===== src/rtl/uart_tx_frame_pkg.sv =====
// Shared definitions for the uart transmit chain: FSM state encodings and
// serial line levels.
package uart_tx_frame_pkg;

    typedef enum logic [1:0] {
        S_IDLE  = 2'd0,
        S_START = 2'd1,
        S_DATA  = 2'd2,
        S_STOP  = 2'd3
    } tx_state_e;

    localparam logic LINE_IDLE  = 1'b1;
    localparam logic LINE_START = 1'b0;

endpackage


===== src/rtl/uart_tx_frame_if.sv =====
// Handshake bundle between the upstream pulse controller (master) and the
// frame transmitter (slave).
interface uart_tx_frame_if #(
    parameter int DATA_BITS = 8
) ();
    logic                 start;
    logic [DATA_BITS-1:0] data_in;
    logic                 tx;
    logic                 busy;
    logic                 done;

    modport master (output start, output data_in, input tx, input busy, input done);
    modport slave  (input start, input data_in, output tx, output busy, output done);
endinterface


===== src/rtl/uart_tx_frame_rising_edge_detector.sv =====
// Registered rising-edge detector; shared with the receiver side of the chain.
module rising_edge_detector (
    input  logic clk,
    input  logic reset,
    input  logic in,
    output logic rise
);
    logic in_d_q, in_d_d;
    logic armed_q, armed_d;

    always_comb begin
        in_d_d  = in;
        armed_d = 1'b1;
    end

    always_ff @(posedge clk or posedge reset) begin
        if (reset) begin
            in_d_q  <= 1'b0;
            armed_q <= 1'b0;
        end else begin
            in_d_q  <= in_d_d;
            armed_q <= armed_d;
        end
    end

    // armed_q masks the first edge after reset so a level already high is not seen as a rise
    assign rise = in & ~in_d_q & armed_q;
endmodule


===== src/rtl/uart_tx_frame.sv =====
// Serial frame transmitter: one start bit, DATA_BITS payload bits LSB first,
// STOP_BITS stop bits, launched by a rising edge on start.
module uart_tx_frame
    import uart_tx_frame_pkg::*;
#(
    parameter int DATA_BITS    = 8,
    parameter int CLKS_PER_BIT = 16,
    parameter int STOP_BITS    = 1
) (
    input logic           clk,
    input logic           reset,
    uart_tx_frame_if.slave bus
);
    localparam int CW = $clog2(CLKS_PER_BIT);
    localparam int IW = $clog2(DATA_BITS + 1);
    localparam logic [CW-1:0] CNT_LAST  = CW'(CLKS_PER_BIT - 1);
    localparam logic [IW-1:0] DATA_LAST = IW'(DATA_BITS - 1);
    localparam logic [IW-1:0] STOP_LAST = IW'(STOP_BITS - 1);

    tx_state_e            state_q, state_d;
    logic [CW-1:0]        cnt_q, cnt_d;
    logic [IW-1:0]        idx_q, idx_d;
    logic [DATA_BITS-1:0] shreg_q, shreg_d;
    logic                 tx_q, tx_d;
    logic                 busy_q, busy_d;
    logic                 done_q, done_d;
    logic                 rise;
    logic                 bit_end;

    rising_edge_detector u_start_edge (
        .clk   (clk),
        .reset (reset),
        .in    (bus.start),
        .rise  (rise)
    );

    assign bit_end = (cnt_q == CNT_LAST);

    always_ff @(posedge clk or posedge reset) begin
        if (reset) begin
            state_q <= S_IDLE;
            cnt_q   <= '0;
            idx_q   <= '0;
            shreg_q <= '0;
            tx_q    <= LINE_IDLE;
            busy_q  <= 1'b0;
            done_q  <= 1'b0;
        end else begin
            state_q <= state_d;
            cnt_q   <= cnt_d;
            idx_q   <= idx_d;
            shreg_q <= shreg_d;
            tx_q    <= tx_d;
            busy_q  <= busy_d;
            done_q  <= done_d;
        end
    end

    always_comb begin
        state_d = state_q;
        cnt_d   = cnt_q;
        idx_d   = idx_q;
        shreg_d = shreg_q;
        tx_d    = tx_q;
        busy_d  = busy_q;
        done_d  = 1'b0;

        case (state_q)
            S_IDLE: begin
                tx_d   = LINE_IDLE;
                busy_d = 1'b0;
                cnt_d  = '0;
                idx_d  = '0;
                // a rise coinciding with the done pulse is dropped; a fresh edge is needed
                if (rise && !done_q) begin
                    shreg_d = bus.data_in;
                    state_d = S_START;
                    tx_d    = LINE_START;
                    busy_d  = 1'b1;
                end
            end
            S_START: begin
                if (bit_end) begin
                    cnt_d   = '0;
                    tx_d    = shreg_q[0];
                    state_d = S_DATA;
                end else begin
                    cnt_d = cnt_q + CW'(1);
                end
            end
            S_DATA: begin
                if (bit_end) begin
                    cnt_d = '0;
                    if (idx_q == DATA_LAST) begin
                        idx_d   = '0;
                        tx_d    = LINE_IDLE;
                        state_d = S_STOP;
                    end else begin
                        shreg_d = shreg_q >> 1;
                        tx_d    = shreg_q[1];
                        idx_d   = idx_q + IW'(1);
                    end
                end else begin
                    cnt_d = cnt_q + CW'(1);
                end
            end
            S_STOP: begin
                tx_d = LINE_IDLE;
                if (bit_end) begin
                    cnt_d = '0;
                    if (idx_q == STOP_LAST) begin
                        idx_d   = '0;
                        state_d = S_IDLE;
                        busy_d  = 1'b0;
                        done_d  = 1'b1;
                    end else begin
                        idx_d = idx_q + IW'(1);
                    end
                end else begin
                    cnt_d = cnt_q + CW'(1);
                end
            end
            default: state_d = S_IDLE;
        endcase
    end

    assign bus.tx   = tx_q;
    assign bus.busy = busy_q;
    assign bus.done = done_q;
endmodule


===== src/flat_wrapper.sv =====
// flat-port wrapper written by rule: the top's interface ports become plain ports
module uart_tx_frame_flat import uart_tx_frame_pkg::*;
#(
    parameter int DATA_BITS    = 8,
    parameter int CLKS_PER_BIT = 16,
    parameter int STOP_BITS    = 1
)
  (clk, reset, bus_start, bus_data_in, bus_tx, bus_busy, bus_done);
  uart_tx_frame_if #(.DATA_BITS(DATA_BITS)) bus_i ();
  input logic clk;
  input logic reset;
  input wire logic [$bits(bus_i.start)-1:0] bus_start;
  input wire logic [$bits(bus_i.data_in)-1:0] bus_data_in;
  output wire logic [$bits(bus_i.tx)-1:0] bus_tx;
  output wire logic [$bits(bus_i.busy)-1:0] bus_busy;
  output wire logic [$bits(bus_i.done)-1:0] bus_done;
  assign bus_i.start = bus_start;
  assign bus_i.data_in = bus_data_in;
  assign bus_tx = bus_i.tx;
  assign bus_busy = bus_i.busy;
  assign bus_done = bus_i.done;
  uart_tx_frame #(.DATA_BITS(DATA_BITS), .CLKS_PER_BIT(CLKS_PER_BIT), .STOP_BITS(STOP_BITS)) u_core (.clk(clk), .reset(reset), .bus(bus_i));
endmodule

===== config.mk =====
export PLATFORM = asap7
export DESIGN_NAME = uart_tx_frame_flat
export DESIGN_NICKNAME = d
export VERILOG_FILES = /design/src/rtl/uart_tx_frame_pkg.sv /design/src/rtl/uart_tx_frame_if.sv /design/src/rtl/uart_tx_frame_rising_edge_detector.sv /design/src/rtl/uart_tx_frame.sv /design/src/flat_wrapper.sv
export SDC_FILE = /design/constraint.sdc
export NUM_CORES = 1
export LEC_CHECK = 0
export ABC_CLOCK_PERIOD_IN_PS = 550
export BUFFER_PORTS_ARGS = -buffer_cell BUFx4_ASAP7_75t_R
export CORE_ASPECT_RATIO = 0.8
export CORE_MARGIN = 1
export CORE_UTILIZATION = 45
export CORNER = TC
export DETAILED_ROUTE_END_ITERATION = 12
export PLACE_DENSITY = 0.65
export SYNTH_ARGS = -nofsm -noshare
export SYNTH_HDL_FRONTEND = slang
export SYNTH_SLANG_ARGS = --single-unit

===== constraint.sdc =====
# times in ps, capacitances in fF
create_clock -name clk -period 550 [get_ports clk]
set_input_delay 82.5 -clock clk [delete_from_list [all_inputs] [get_ports clk]]
set_output_delay 82.5 -clock clk [all_outputs]
set_load 2 [all_outputs]

### Word level (Yosys, flattened, before mapping)

Index checks and enable logic that the tools add are counted.

* flip-flop bits (word level): 23
* bits in latches: 0
* bits in writable memories: 0
* ROM bits: 0
* input bits: 11
* output and inout port bits: 3
* word-level logic and storage cells: 69
* memories: 0

* add/subtract/negate cells: 2
* multiply operators: 0
* div/mod/pow operators: 0
* magnitude comparators: 0
* eq/ne operators: 12
* shift-type cells: 0
* multiplexer cells: 30
* bitwise gates (word level): 3
* reduce and logical (&&, ||, !) cells: 13

Operators with widths (count)
* $mux W8: 3
* $mux W4: 5
* $pmux W8 S2: 1
* $mux W2: 6
* $ne A2 B1 Y1 const B: 6
* $pmux W4 S3: 1
* $mux W1: 10
* $add A4 B1 Y4 const B: 2
* $pmux W2 S4: 1
* $pmux W4 S2: 1
* $reduce_and A3 Y1: 2
* $reduce_and A6 Y1: 1
* $eq A2 B2 Y1 const B: 2
* $eq A4 B3 Y1 const B: 1
* $eq A4 B4 Y1 const B: 1
* $logic_not A4 Y1: 1
* $pmux W1 S4: 1
* $reduce_and A4 Y1: 1
* $reduce_bool A2 Y1: 2
* $reduce_bool A3 Y1: 1
* $reduce_or A3 Y1: 1
* $and A1 B1 Y1: 2
* $eq A2 B1 Y1 const B: 1
* $logic_not A2 Y1: 1
* other kinds (6): 6

### Depth between registers and ports, before layout

Gate-level depths: netlist of run 1.

* depth in word-level cells: 6
* mapped depth: 6
* gate-level depth less buffers: 4

### By module

From an unflattened synthesis of run 1, not the netlist that was laid out.

* cells, all modules: 125
* area total of the unflattened synthesis: 18.342 sq um

By module, submodules not included
* uart_tx_frame: times used 1, cells each 119, area an instance 17.336 sq um, seq. area each 7.961 sq um
* rising_edge_detector: times used 1, cells each 6, area an instance 1.006 sq um, seq. area each 0.758 sq um

### Least setup slack after synthesis of run 1

OpenSTA, ideal clock, no wires.

* path type: reg-to-reg
* start: register u_core.state_q[0]
* end: register u_core.shreg_q[0]
* setup time: 19.0 ps
* data arrival time: 236.2 ps
* data required time: 531.0 ps
* path slack: 294.8 ps
* cell stages (with the launch flop): 7
* path buffers: 2
* period minus slack after synthesis: 255.2 ps
* cells stage by stage: DFFASRHQNx1 -> BUFx6f -> NAND2x2 -> OR5x1 -> BUFx6f -> AOI21x1 -> OA21x2

* word-level cells in the longest chain between the ends: 3
* elaborated cells between the ends (all ways): 8
* classes of those cells: eq/ne: 4; mux: 1; reduce/logical: 3

Ends and longest elaborated chain
* from (decl): line uart_tx_frame.sv:20 `tx_state_e state_q, state_d;`
* from (signal assigned): line uart_tx_frame.sv:49 `state_q <= state_d;`
* $eq A2 B2 Y1 or $logic_not A2 Y1 (tied branches): line uart_tx_frame.sv:68 `case (state_q)`
* $ne A2 B1 Y1 (no line) (tied with other cells)
* $reduce_and A4 Y1 (no line)
* to (signal assigned): line uart_tx_frame.sv:52 `shreg_q <= shreg_d;`
* to (decl): line uart_tx_frame.sv:23 `logic [DATA_BITS-1:0] shreg_q, shreg_d;`

Parallel ways exist; a longest one is shown, timed or not.
A chain may end at the register's enable or synchronous reset.

### Worst setup path in the final report of run 1

* start: register u_core.state_q[1]
* end: register u_core.shreg_q[0]

The elaborated chain is that of the path after synthesis.

==> reports/metrics.cfg, run 1 <==
[status]
status = completed

[die]
start_util_pct = 46.5
io_pins = 14
die_area_um2 = 72.6
die_height_um = 7.83
fp-row-count = 21
fp.coreArea_um2 = 41.0
die_w_um = 9.28

[sta]
rsz0062_at_grt = false
drv_slew = 0
fin_tns_setup_ps = 0
maxClockFrequency_mhz = 2690
fin_skew_ps = 5.03
hold_violations = 0
tightestPinTransition_ps = 198
worst_slack_ps = 179
whs_ps = 34.1
max_slew_margin_pct = 38.1
fin_crit_ps = 371
period_share_pct = 67.5
setup_viol = 0

[synthesis]
synthSimpleGateAreaFrac_pct = 18.4
synth_top_cells_by_area = DFFASRHQNx1 (46%), AO21x1 (5.5%), AO221x1 (5.3%)
synth_fa_ha_area_share_pct = 0
ys.flop_type = DFFASRHQNx1
synth_compound_area_share_pct = 24.8
async_reset_ff_share_pct = 100
syn_area_um2 = 19.1
synth_cell_types = 26
synth_xor_area_share_pct = 1.68
ys_seq_area_share_pct = 45.7
postSynthAreaPerCell_um2 = 0.142
synth_cells = 134
synth_comb_area_leader = compound AO/OA/AOI/OAI gates
synth_top_cell_by_area = DFFASRHQNx1
synth.top_cell.area_share_pct = 45.7
synth_seq_cells = 23
ys.warnings.count = 1

[critical_path]
crit_path_start = u_core.state_q[1]$_DFFE_PP0P_
start_kind = flip-flop
timing.rr.start = u_core.state_q[1]$_DFFE_PP0P_
path_class = reg2reg
r2r-end = u_core.shreg_q[0]$_DFFE_PP0P_
worstPathMaxFanout = 21
endpoint = u_core.shreg_q[0]$_DFFE_PP0P_
crit_required_ps = 586
reg2reg_slack_ps = 179
cp.arrival_ps = 407
cp-end-kind = flip-flop
r2r_cells = 4

[drt]
dr.first_iter.drc_count = 42
drt-m2-wl_um = 141
post_drt_via_cell_ratio = 6.50
wire_per_inst_um = 1.63
ant_nets = 0
dr_wl_m3_um = 154
m4_wirelength_um = 27
vias = 1345
wl_um = 337
drt_first_pass_iters = 6
drc = 0

[finish]
drive_gt1_share_pct = 20.0
final_util_pct = 54.3
fillers = 227
nets = 177
layoutNonFillerInstCount = 207
num_antenna_cells = 0
fin_area_um2 = 22.3
area_growth_pct = 16.7

[clock_network]
clock_sinks = 23
cts.clk_slew.worst_paths_ps = 41
cts_setup_buffers = 0
cts_made_buffers = 3
clock_latency_ps = 50
hold_buffers = 0
ctsResizeCount = 0
cts_max_level = 1
cts_buffer_depth = 2
tritoncts = done
cts_root_buffer = BUFx2

[power]
power.density_nw_per_um2 = 2900
ir_worst_vdd_mv = 1.09
p_leak_nw = 18.0
total_power_mw = 0.0646

[place]
place_area_um2 = 21.8
gp_congestion = 0.516
dp_cells = 203
hpwl_um = 250
port-buffer-count = 13
place_ws_ps = 188

[global_route]
grt-ovfl-total = 0
grt_max_degree = 24
grt.total_usage_pct = 6.00
grt_pass1_wl_um = 546
grt_pass1_vias = 1156

[job]
max_cap_violations = 0

[worst_hold_path]
hp-class = in2reg

[synth_stat cells, types with 4 or more instances]
master	instances
OAI21x1	4
INVx1	22
OA21x2	8
AO221x1	7
AND3x1	6
DFFASRHQNx1	23
OR4x1	5
OR3x1	10
AOI21x1	4
NAND2x1	5
BUFx2	7
AO21x1	12
[how the worst min path moves through the flow]
stage | start | to | slack [ps] | depth (start not counted)
3_3_place_gp | u_core.shreg_q[7]$_DFFE_PP0P_ | u_core.shreg_q[7]$_DFFE_PP0P_ | 60 | 1
4_1_cts | bus_start | u_core.u_start_edge.in_d_q$_DFF_PP0_ | 34 | 1
6_report | bus_start | u_core.u_start_edge.in_d_q$_DFF_PP0_ | 34 | 1
2_1_floorplan | u_core.shreg_q[7]$_DFFE_PP0P_ | u_core.shreg_q[7]$_DFFE_PP0P_ | 55 | 1
5_1_grt | bus_start | u_core.u_start_edge.in_d_q$_DFF_PP0_ | 30 | 1
3_5_place_dp | u_core.shreg_q[7]$_DFFE_PP0P_ | u_core.shreg_q[7]$_DFFE_PP0P_ | 60 | 1
[cell type report]
cell class | count | area, um2 | share of cell area (%)
flip-flops and latches | 23 | 8.72 | 39.2
multi-input cells | 79 | 8.56 | 38.4
repair buffers | 13 | 1.33 | 5.96
well taps | 42 | 1.22 | 5.50
tie cells | 24 | 1.05 | 4.72
inverters | 22 | 0.962 | 4.32
clock buffers | 4 | 0.423 | 1.90
[metal layers]
layer  vias up  track usage, %  share of wire [%]
M3          85            11.3                 46
M7           -               0                  0
M2         734            14.7                 42
M4          20            1.34                8.0
M1         506               -                  -
M6           0               0                  0
M5           0            2.16                3.9
[report_power, final]
part / internal, mW / switching, mW / leakage (nW)
clock network: 0.0133 / 0.0157 / 0.512
logic: 0.00189 / 0.00274 / 13.8
registers: 0.0309 / 0.0000844 / 3.62
total: 0.0461 / 0.0185 / 18.0
[layout by cell type (no fill, tap or decap), drive strengths merged]
master and count:
TIEHI 24, DFFASRHQN 23, INV 22, BUF 17, AO21 12, OR3 10, OA21 8, AO221 7
AND3 6, NAND2 6, OR4 5, OAI21 4, AOI21 4, OR5 2, OAI22 2, AND4 2
OA211 2, XOR2 2, AND2 2, NOR3 1, AO211 1, AOI22 1, NOR2 1, NAND3 1
[sequential cells by signal (all words and copies together) (netlist names)]
name	cells
u_core.shreg_q	8
u_core.cnt_q	4
u_core.idx_q	4
u_core.state_q	2
u_core.bus.busy	1
u_core.bus.done	1
u_core.bus.tx	1
u_core.u_start_edge.armed_q	1
u_core.u_start_edge.in_d_q	1
[cell families after synthesis]
kind of cell | Yosys count
AO/OA/AOI/OAI | 41
XOR/XNOR | 2
buffers and inverters | 31
flip-flops | 23
other | 1
AND/OR/NAND/NOR | 36
[critical path: stages, from the launching register on]
cell         delay, ps
DFFASRHQNx1        137
INVx1               90
AND3x1              52
AOI21x1             41
OA21x2              33
Power figures use the tool's default switching activity.
==> run 2: changes to the inputs <==
--- a/config.mk
+++ b/config.mk
@@ -5,14 +5,14 @@
 export SDC_FILE = /design/constraint.sdc
 export NUM_CORES = 1
 export LEC_CHECK = 0
-export ABC_CLOCK_PERIOD_IN_PS = 550
+export ABC_CLOCK_PERIOD_IN_PS = 310
 export BUFFER_PORTS_ARGS = -buffer_cell BUFx4_ASAP7_75t_R
 export CORE_ASPECT_RATIO = 0.8
 export CORE_MARGIN = 1
 export CORE_UTILIZATION = 45
 export CORNER = TC
 export DETAILED_ROUTE_END_ITERATION = 12
-export PLACE_DENSITY = 0.65
+export PLACE_DENSITY = 0.68
 export SYNTH_ARGS = -nofsm -noshare
 export SYNTH_HDL_FRONTEND = slang
 export SYNTH_SLANG_ARGS = --single-unit
==> constraint.sdc (replaced) <==
# times in ps, capacitances in fF
create_clock -name clk -period 310 [get_ports clk]
set_input_delay 46.5 -clock clk [delete_from_list [all_inputs] [get_ports clk]]
set_output_delay 46.5 -clock clk [all_outputs]
set_load 2 [all_outputs]
==> reports/metrics.cfg, run 2 (same netlist as run 1, synthesis figures left out) <==
[status]
status = completed

[clock_network]
cts_made_buffers = 3
tritoncts = done
cts_buffer_depth = 2
clock_latency_ps = 49
cts_max_level = 1
clock_sinks = 23
cts_root_buffer = BUFx2
ctsResizeCount = 0
cts.clk_slew.worst_paths_ps = 38

[critical_path]
timing.rr.start = u_core.state_q[1]$_DFFE_PP0P_
r2r_cells = 5
endpoint = u_core.shreg_q[7]$_DFFE_PP0P_
cp.arrival_ps = 301
worstPathMaxFanout = 20
path_class = reg2reg
crit_path_start = u_core.state_q[1]$_DFFE_PP0P_
reg2reg_slack_ps = 39
cp-end-kind = flip-flop
crit_required_ps = 340
start_kind = flip-flop
r2r-end = u_core.shreg_q[7]$_DFFE_PP0P_

[job]
max_cap_violations = 0

[die]
fp.coreArea_um2 = 41.0
die_height_um = 7.83
start_util_pct = 46.5
fp-row-count = 21
io_pins = 14
die_w_um = 9.28
die_area_um2 = 72.6

[global_route]
grt_use_m3_pct = 13.0
top_usage_layer = M2
grt_pass1_wl_um = 613
grtUsagem4_pct = 2.28
grt-ovfl-total = 0
grt.total_usage_pct = 6.64
grt_pass1_vias = 1290
grt_max_degree = 21
grtUsagem2_pct = 15.6

[finish]
seq_area_um2 = 8.72
top_register = u_core.shreg_q
final_common_cell = TIEHIx1
largest_reg_flops = 8
final_cell_mix = TIEHIx1 (24), DFFASRHQNx1 (23), INVx1 (22)
multiInputGateArea_um2 = 8.56
fillers = 224
num_antenna_cells = 0
final_util_pct = 55.8
area_growth_pct = 20.0
nets = 186
drive_gt1_share_pct = 24.1
largestRegisters = u_core.shreg_q x8, u_core.cnt_q x4, u_core.idx_q x4

[drt]
wire_per_inst_um = 1.67
vias = 1379
wl_um = 360
dr.first_iter.drc_count = 56
ant_nets = 0
drc = 0
drt_first_pass_iters = 3
post_drt_via_cell_ratio = 6.38

[sta]
fin_crit_ps = 271
hold_violations = 0
maxClockFrequency_mhz = 3690
rsz0062_at_grt = false
period_share_pct = 87.5
tightestPinTransition_ps = 124
max_slew_margin_pct = 61.3
setup_viol = 0
worst_slack_ps = 38.8
fin_tns_setup_ps = 0
drv_slew = 0
fin_skew_ps = 4.85

[worst_hold_path]
hp-class = in2reg

[place]
place_ws_ps = 46.0
gp_congestion = 0.530
hpwl_um = 262
port-buffer-count = 13

[power]
share_comb_of_total_power_pct = 8.5
ir_worst_vdd_mv = 1.49
p_switching_mw = 0.0308
clkPwrFrac_pct = 37.8
power_frac_seq_pct = 53.6
intPower_mw = 0.0718
p_leak_nw = 19.3
power.density_nw_per_um2 = 4480
sw_frac_of_total_pct = 30.0

==> run 2: cell types whose count changed in the layout (fill, tap and decap cells not counted), sizes merged <==
cell / delta
BUF: +9
==> run 2: power groups by stage <==
stage / combinational [mW] / sequential [mW] / clock, mW
final: 0.00876 / 0.0551 / 0.0388
after detailed placement: 0.00842 / 0.0571 / 0
after global routing: 0.00945 / 0.0550 / 0.0419
after CTS: 0.00844 / 0.0551 / 0.0397
after global placement: 0.00839 / 0.0571 / 0
after floorplan: 0.00418 / 0.0571 / 0
==> run 2: per-stage QoR <==
step                instance area [um2]  std cells  power, mW  hold slack, ps
finish                             22.9        216      0.103            15.8
global route                       22.9        216      0.106            14.2
detailed placement                 22.5        211     0.0655            58.0
CTS                                22.8        215      0.103           0.738
global placement                   22.5        211     0.0655            58.0
floorplan                          20.1        157     0.0612            36.1
==> run 2: critical path, stage by stage, from the launching register on <==
cell and delay (ps):
DFFASRHQNx1 76, BUFx3 44, INVx1 20, AND3x1 48, AOI21x1 38, OAI22x1 22
==> run 2: how the worst min path moves through the flow <==
stage                                  start                                   end  slack (ps)  cells past startpoint
6_report                      bus_data_in[7]         u_core.shreg_q[7]$_DFFE_PP0P_          16                      3
4_1_cts                            bus_start  u_core.u_start_edge.in_d_q$_DFF_PP0_         0.7                      1
5_1_grt                       bus_data_in[7]         u_core.shreg_q[7]$_DFFE_PP0P_          14                      3
2_1_floorplan                      bus_start  u_core.u_start_edge.in_d_q$_DFF_PP0_          36                      0
3_5_place_dp   u_core.shreg_q[7]$_DFFE_PP0P_         u_core.shreg_q[7]$_DFFE_PP0P_          58                      1
3_3_place_gp   u_core.shreg_q[7]$_DFFE_PP0P_         u_core.shreg_q[7]$_DFFE_PP0P_          58                      1
==> run 2: layout make-up <==
class,count,area share [%]
inverter,22,4.20
sequential,23,38.1
timing repair buffer,22,9.17
multi-input combinational,79,37.4
tie,24,4.58
tap,42,5.35
clock buffer,4,1.27
==> run 2: layer usage <==
layer	routed length, um	vias up	part of all wire [%]
M6	0	0	0
M7	0	-	0
M3	176	63	49
M4	20	9	5.6
M5	8	0	2.2
M1	-	524	-
M2	154	783	43
==> run 2: what timing repair did <==
item	in CTS	in global routing
hold buffers	0	1
endpoints found under the hold margin	0	1
setup buffers	0	0
==> run 3: changes to the inputs <==
--- a/config.mk
+++ b/config.mk
@@ -5,14 +5,16 @@
 export SDC_FILE = /design/constraint.sdc
 export NUM_CORES = 1
 export LEC_CHECK = 0
+export ABC_AREA = 1
 export ABC_CLOCK_PERIOD_IN_PS = 310
 export BUFFER_PORTS_ARGS = -buffer_cell BUFx4_ASAP7_75t_R
 export CORE_ASPECT_RATIO = 0.8
 export CORE_MARGIN = 1
-export CORE_UTILIZATION = 45
+export CORE_UTILIZATION = 53
 export CORNER = TC
 export DETAILED_ROUTE_END_ITERATION = 12
-export PLACE_DENSITY = 0.68
+export PLACE_DENSITY = 0.77
+export SLEW_MARGIN = 0
 export SYNTH_ARGS = -nofsm -noshare
 export SYNTH_HDL_FRONTEND = slang
 export SYNTH_SLANG_ARGS = --single-unit
==> reports/metrics.cfg, run 3 <==
[clock_network]
hold_buffers = 1
cts_max_level = 1
cts_made_buffers = 3
tritoncts = done
clock_latency_ps = 49
cts_buffer_depth = 2
cts_root_buffer = BUFx2
cts.clk_slew.worst_paths_ps = 37
clock_sinks = 23
cts_setup_buffers = 0
ctsResizeCount = 0

[critical_path]
r2r_cells = 6
crit_required_ps = 341
crit_path_top_delay_cell = DFFASRHQNx1
cp_cell_sequence = NAND2x2 -> OR3x2 -> AOI21x1 -> BUFx3 -> NAND2x1 -> OAI21x1
reg2reg_slack_ps = 31
cp-end-kind = flip-flop
worstPathMaxFanout = 15
path_class = reg2reg
r2r-end = u_core.shreg_q[2]$_DFFE_PP0P_
start_kind = flip-flop
cp.arrival_ps = 310
max_stage_delay_ps = 98
timing.rr.start = u_core.state_q[0]$_DFFE_PP0P_

[status]
status = completed

[sta]
max_slew_margin_pct = 63.0
rsz0062_at_grt = false
fin_tns_setup_ps = 0
period_share_pct = 90.0
hold_violations = 0
fin_crit_ps = 279
fin_skew_ps = 5.32
tightestPinTransition_ps = 118
maxClockFrequency_mhz = 3580
setup_viol = 0
drv_slew = 0

[power]
power.density_nw_per_um2 = 17600
p_leak_nw = 14.4
ir_worst_vdd_mv = 4.65

[global_route]
grt_pass1_wl_um = 498
grt_max_degree = 16
top_usage_layer = M2
grt-ovfl-total = 0
grtUsagem4_pct = 2.56
grt_use_m3_pct = 12.9
grt.total_usage_pct = 6.22
grtUsagem2_pct = 13.6
grt_pass1_vias = 1177

[place]
port-buffer-count = 13
hpwl_um = 234
gp_congestion = 0.471
dp_cells = 207

[synthesis]
synth_top_cell_by_area = DFFASRHQNx1
ys.flop_type = DFFASRHQNx1
synth_seq_cells = 23
async_reset_ff_share_pct = 100
synth.top_cell.area_share_pct = 46.5
synth_common_cells = NAND2x1 (24), DFFASRHQNx1 (23), INVx1 (17), NOR2x1 (16), OAI21x1 (11)
syn_area_um2 = 18.8
synth_cells = 132
synth_cell_types = 22
ys.warnings.count = 1
postSynthAreaPerCell_um2 = 0.142
yosysMostFrequentCell = NAND2x1
ys_seq_area_share_pct = 46.5
synth_top_cells_by_area = DFFASRHQNx1 (46%), NAND2x1 (11%), NOR2x1 (7.5%)

[die]
fp-row-count = 19
io_pins = 14
fp.coreArea_um2 = 33.8
die_height_um = 7.32
start_util_pct = 55.5
die_w_um = 8.65
die_area_um2 = 63.3

[drt]
ant_nets = 0
vias = 1185
wire_per_inst_um = 1.35
wl_um = 286
drt_first_pass_iters = 3
dr.first_iter.drc_count = 22
post_drt_via_cell_ratio = 5.59
drc = 0

[finish]
final_util_pct = 67.1
nets = 186
final_cell_mix = NAND2x1 (24), TIEHIx1 (24), DFFASRHQNx1 (23)
area_growth_pct = 20.8
layoutNonFillerInstCount = 212
fillers = 188
num_antenna_cells = 0
largest_reg_flops = 8
drive_gt1_share_pct = 19.0
largestRegisters = u_core.shreg_q x8, u_core.cnt_q x4, u_core.idx_q x4
top_register = u_core.shreg_q

[worst_hold_path]
hold_depth = 3
hp-class = in2reg
hold_start = bus_data_in[7]
min_to = u_core.shreg_q[7]$_DFFE_PP0P_

[job]
max_cap_violations = 0

-- run 3: changes by cell type after synthesis, moves of 8 or more --
cell     delta
NAND2x1    +19
NOR2x1     +15
OA21x2      -8
OR3x1       -9
-- run 3: critical path, delay by kind of cell, from the launching register on --
family | cells | cell delay [ps]
and+or+nand+nor | 3 | 96
buffers and inverters | 1 | 39
DFF | 1 | 98
AOI/OAI and AO/OA | 2 | 25
-- run 3: routing by layer --
layer | vias up | share of wire [%] | wire length (um)
M3 | 58 | 49 | 139
M5 | 0 | 1.7 | 5
M4 | 10 | 11 | 32
M1 | 477 | - | -
M6 | 0 | 0 | 0
M7 | - | 0 | 0
M2 | 640 | 38 | 108
-- run 3: kinds of logic after synthesis --
| group | after synthesis | share of synthesized area [%] |
|---|---|---|
| other | 1 | 0.233 |
| buffers and inverters | 22 | 6.76 |
| flip-flops | 23 | 46.5 |
| AND/OR/NAND/NOR | 53 | 26.2 |
| AO/OA/AOI/OAI | 31 | 18.6 |
| XOR/XNOR | 2 | 1.71 |
-- run 3: worst max-delay path by stage --
stage,startpoint,endpoint
final,u_core.state_q[0]$_DFFE_PP0P_,u_core.shreg_q[2]$_DFFE_PP0P_
after global routing,u_core.state_q[0]$_DFFE_PP0P_,u_core.shreg_q[2]$_DFFE_PP0P_
after CTS,u_core.state_q[0]$_DFFE_PP0P_,u_core.shreg_q[2]$_DFFE_PP0P_
after detailed placement,u_core.state_q[0]$_DFFE_PP0P_,u_core.shreg_q[2]$_DFFE_PP0P_
after global placement,u_core.state_q[0]$_DFFE_PP0P_,u_core.shreg_q[5]$_DFFE_PP0P_
after floorplan,u_core.state_q[1]$_DFFE_PP0P_,u_core.shreg_q[6]$_DFFE_PP0P_
-- run 3: power breakdown --
part           total, mW  switching [mW]  internal (mW)  leakage [nW]
clock             0.0499          0.0264         0.0235         0.512
sequential         0.147          0.0325          0.114          3.69
combinational      0.201           0.120         0.0814          10.2
total              0.398           0.179          0.219          14.4
-- run 3: cell type report --
cell class / count / area, um2 / share of cell area (%)
flip-flops and latches: 23 / 8.72 / 38.5
tie cells: 24 / 1.05 / 4.63
clock buffers: 4 / 0.423 / 1.86
repair buffers: 18 / 1.75 / 7.72
inverters: 19 / 0.889 / 3.92
multi-input cells: 86 / 8.73 / 38.5
well taps: 38 / 1.11 / 4.89
-- run 3: per-stage QoR --
stage	worst slack, ps	total power [mW]	cell area (um2)	hold slack, ps
detailed placement	32.4	0.351	22.2	57.1
CTS	29.1	0.400	22.7	14.6
global placement	36.9	0.347	22.2	57.6
floorplan	36.4	0.327	19.8	36.1
finish	30.9	0.398	22.7	16.9
global route	17.8	0.414	22.7	13.5
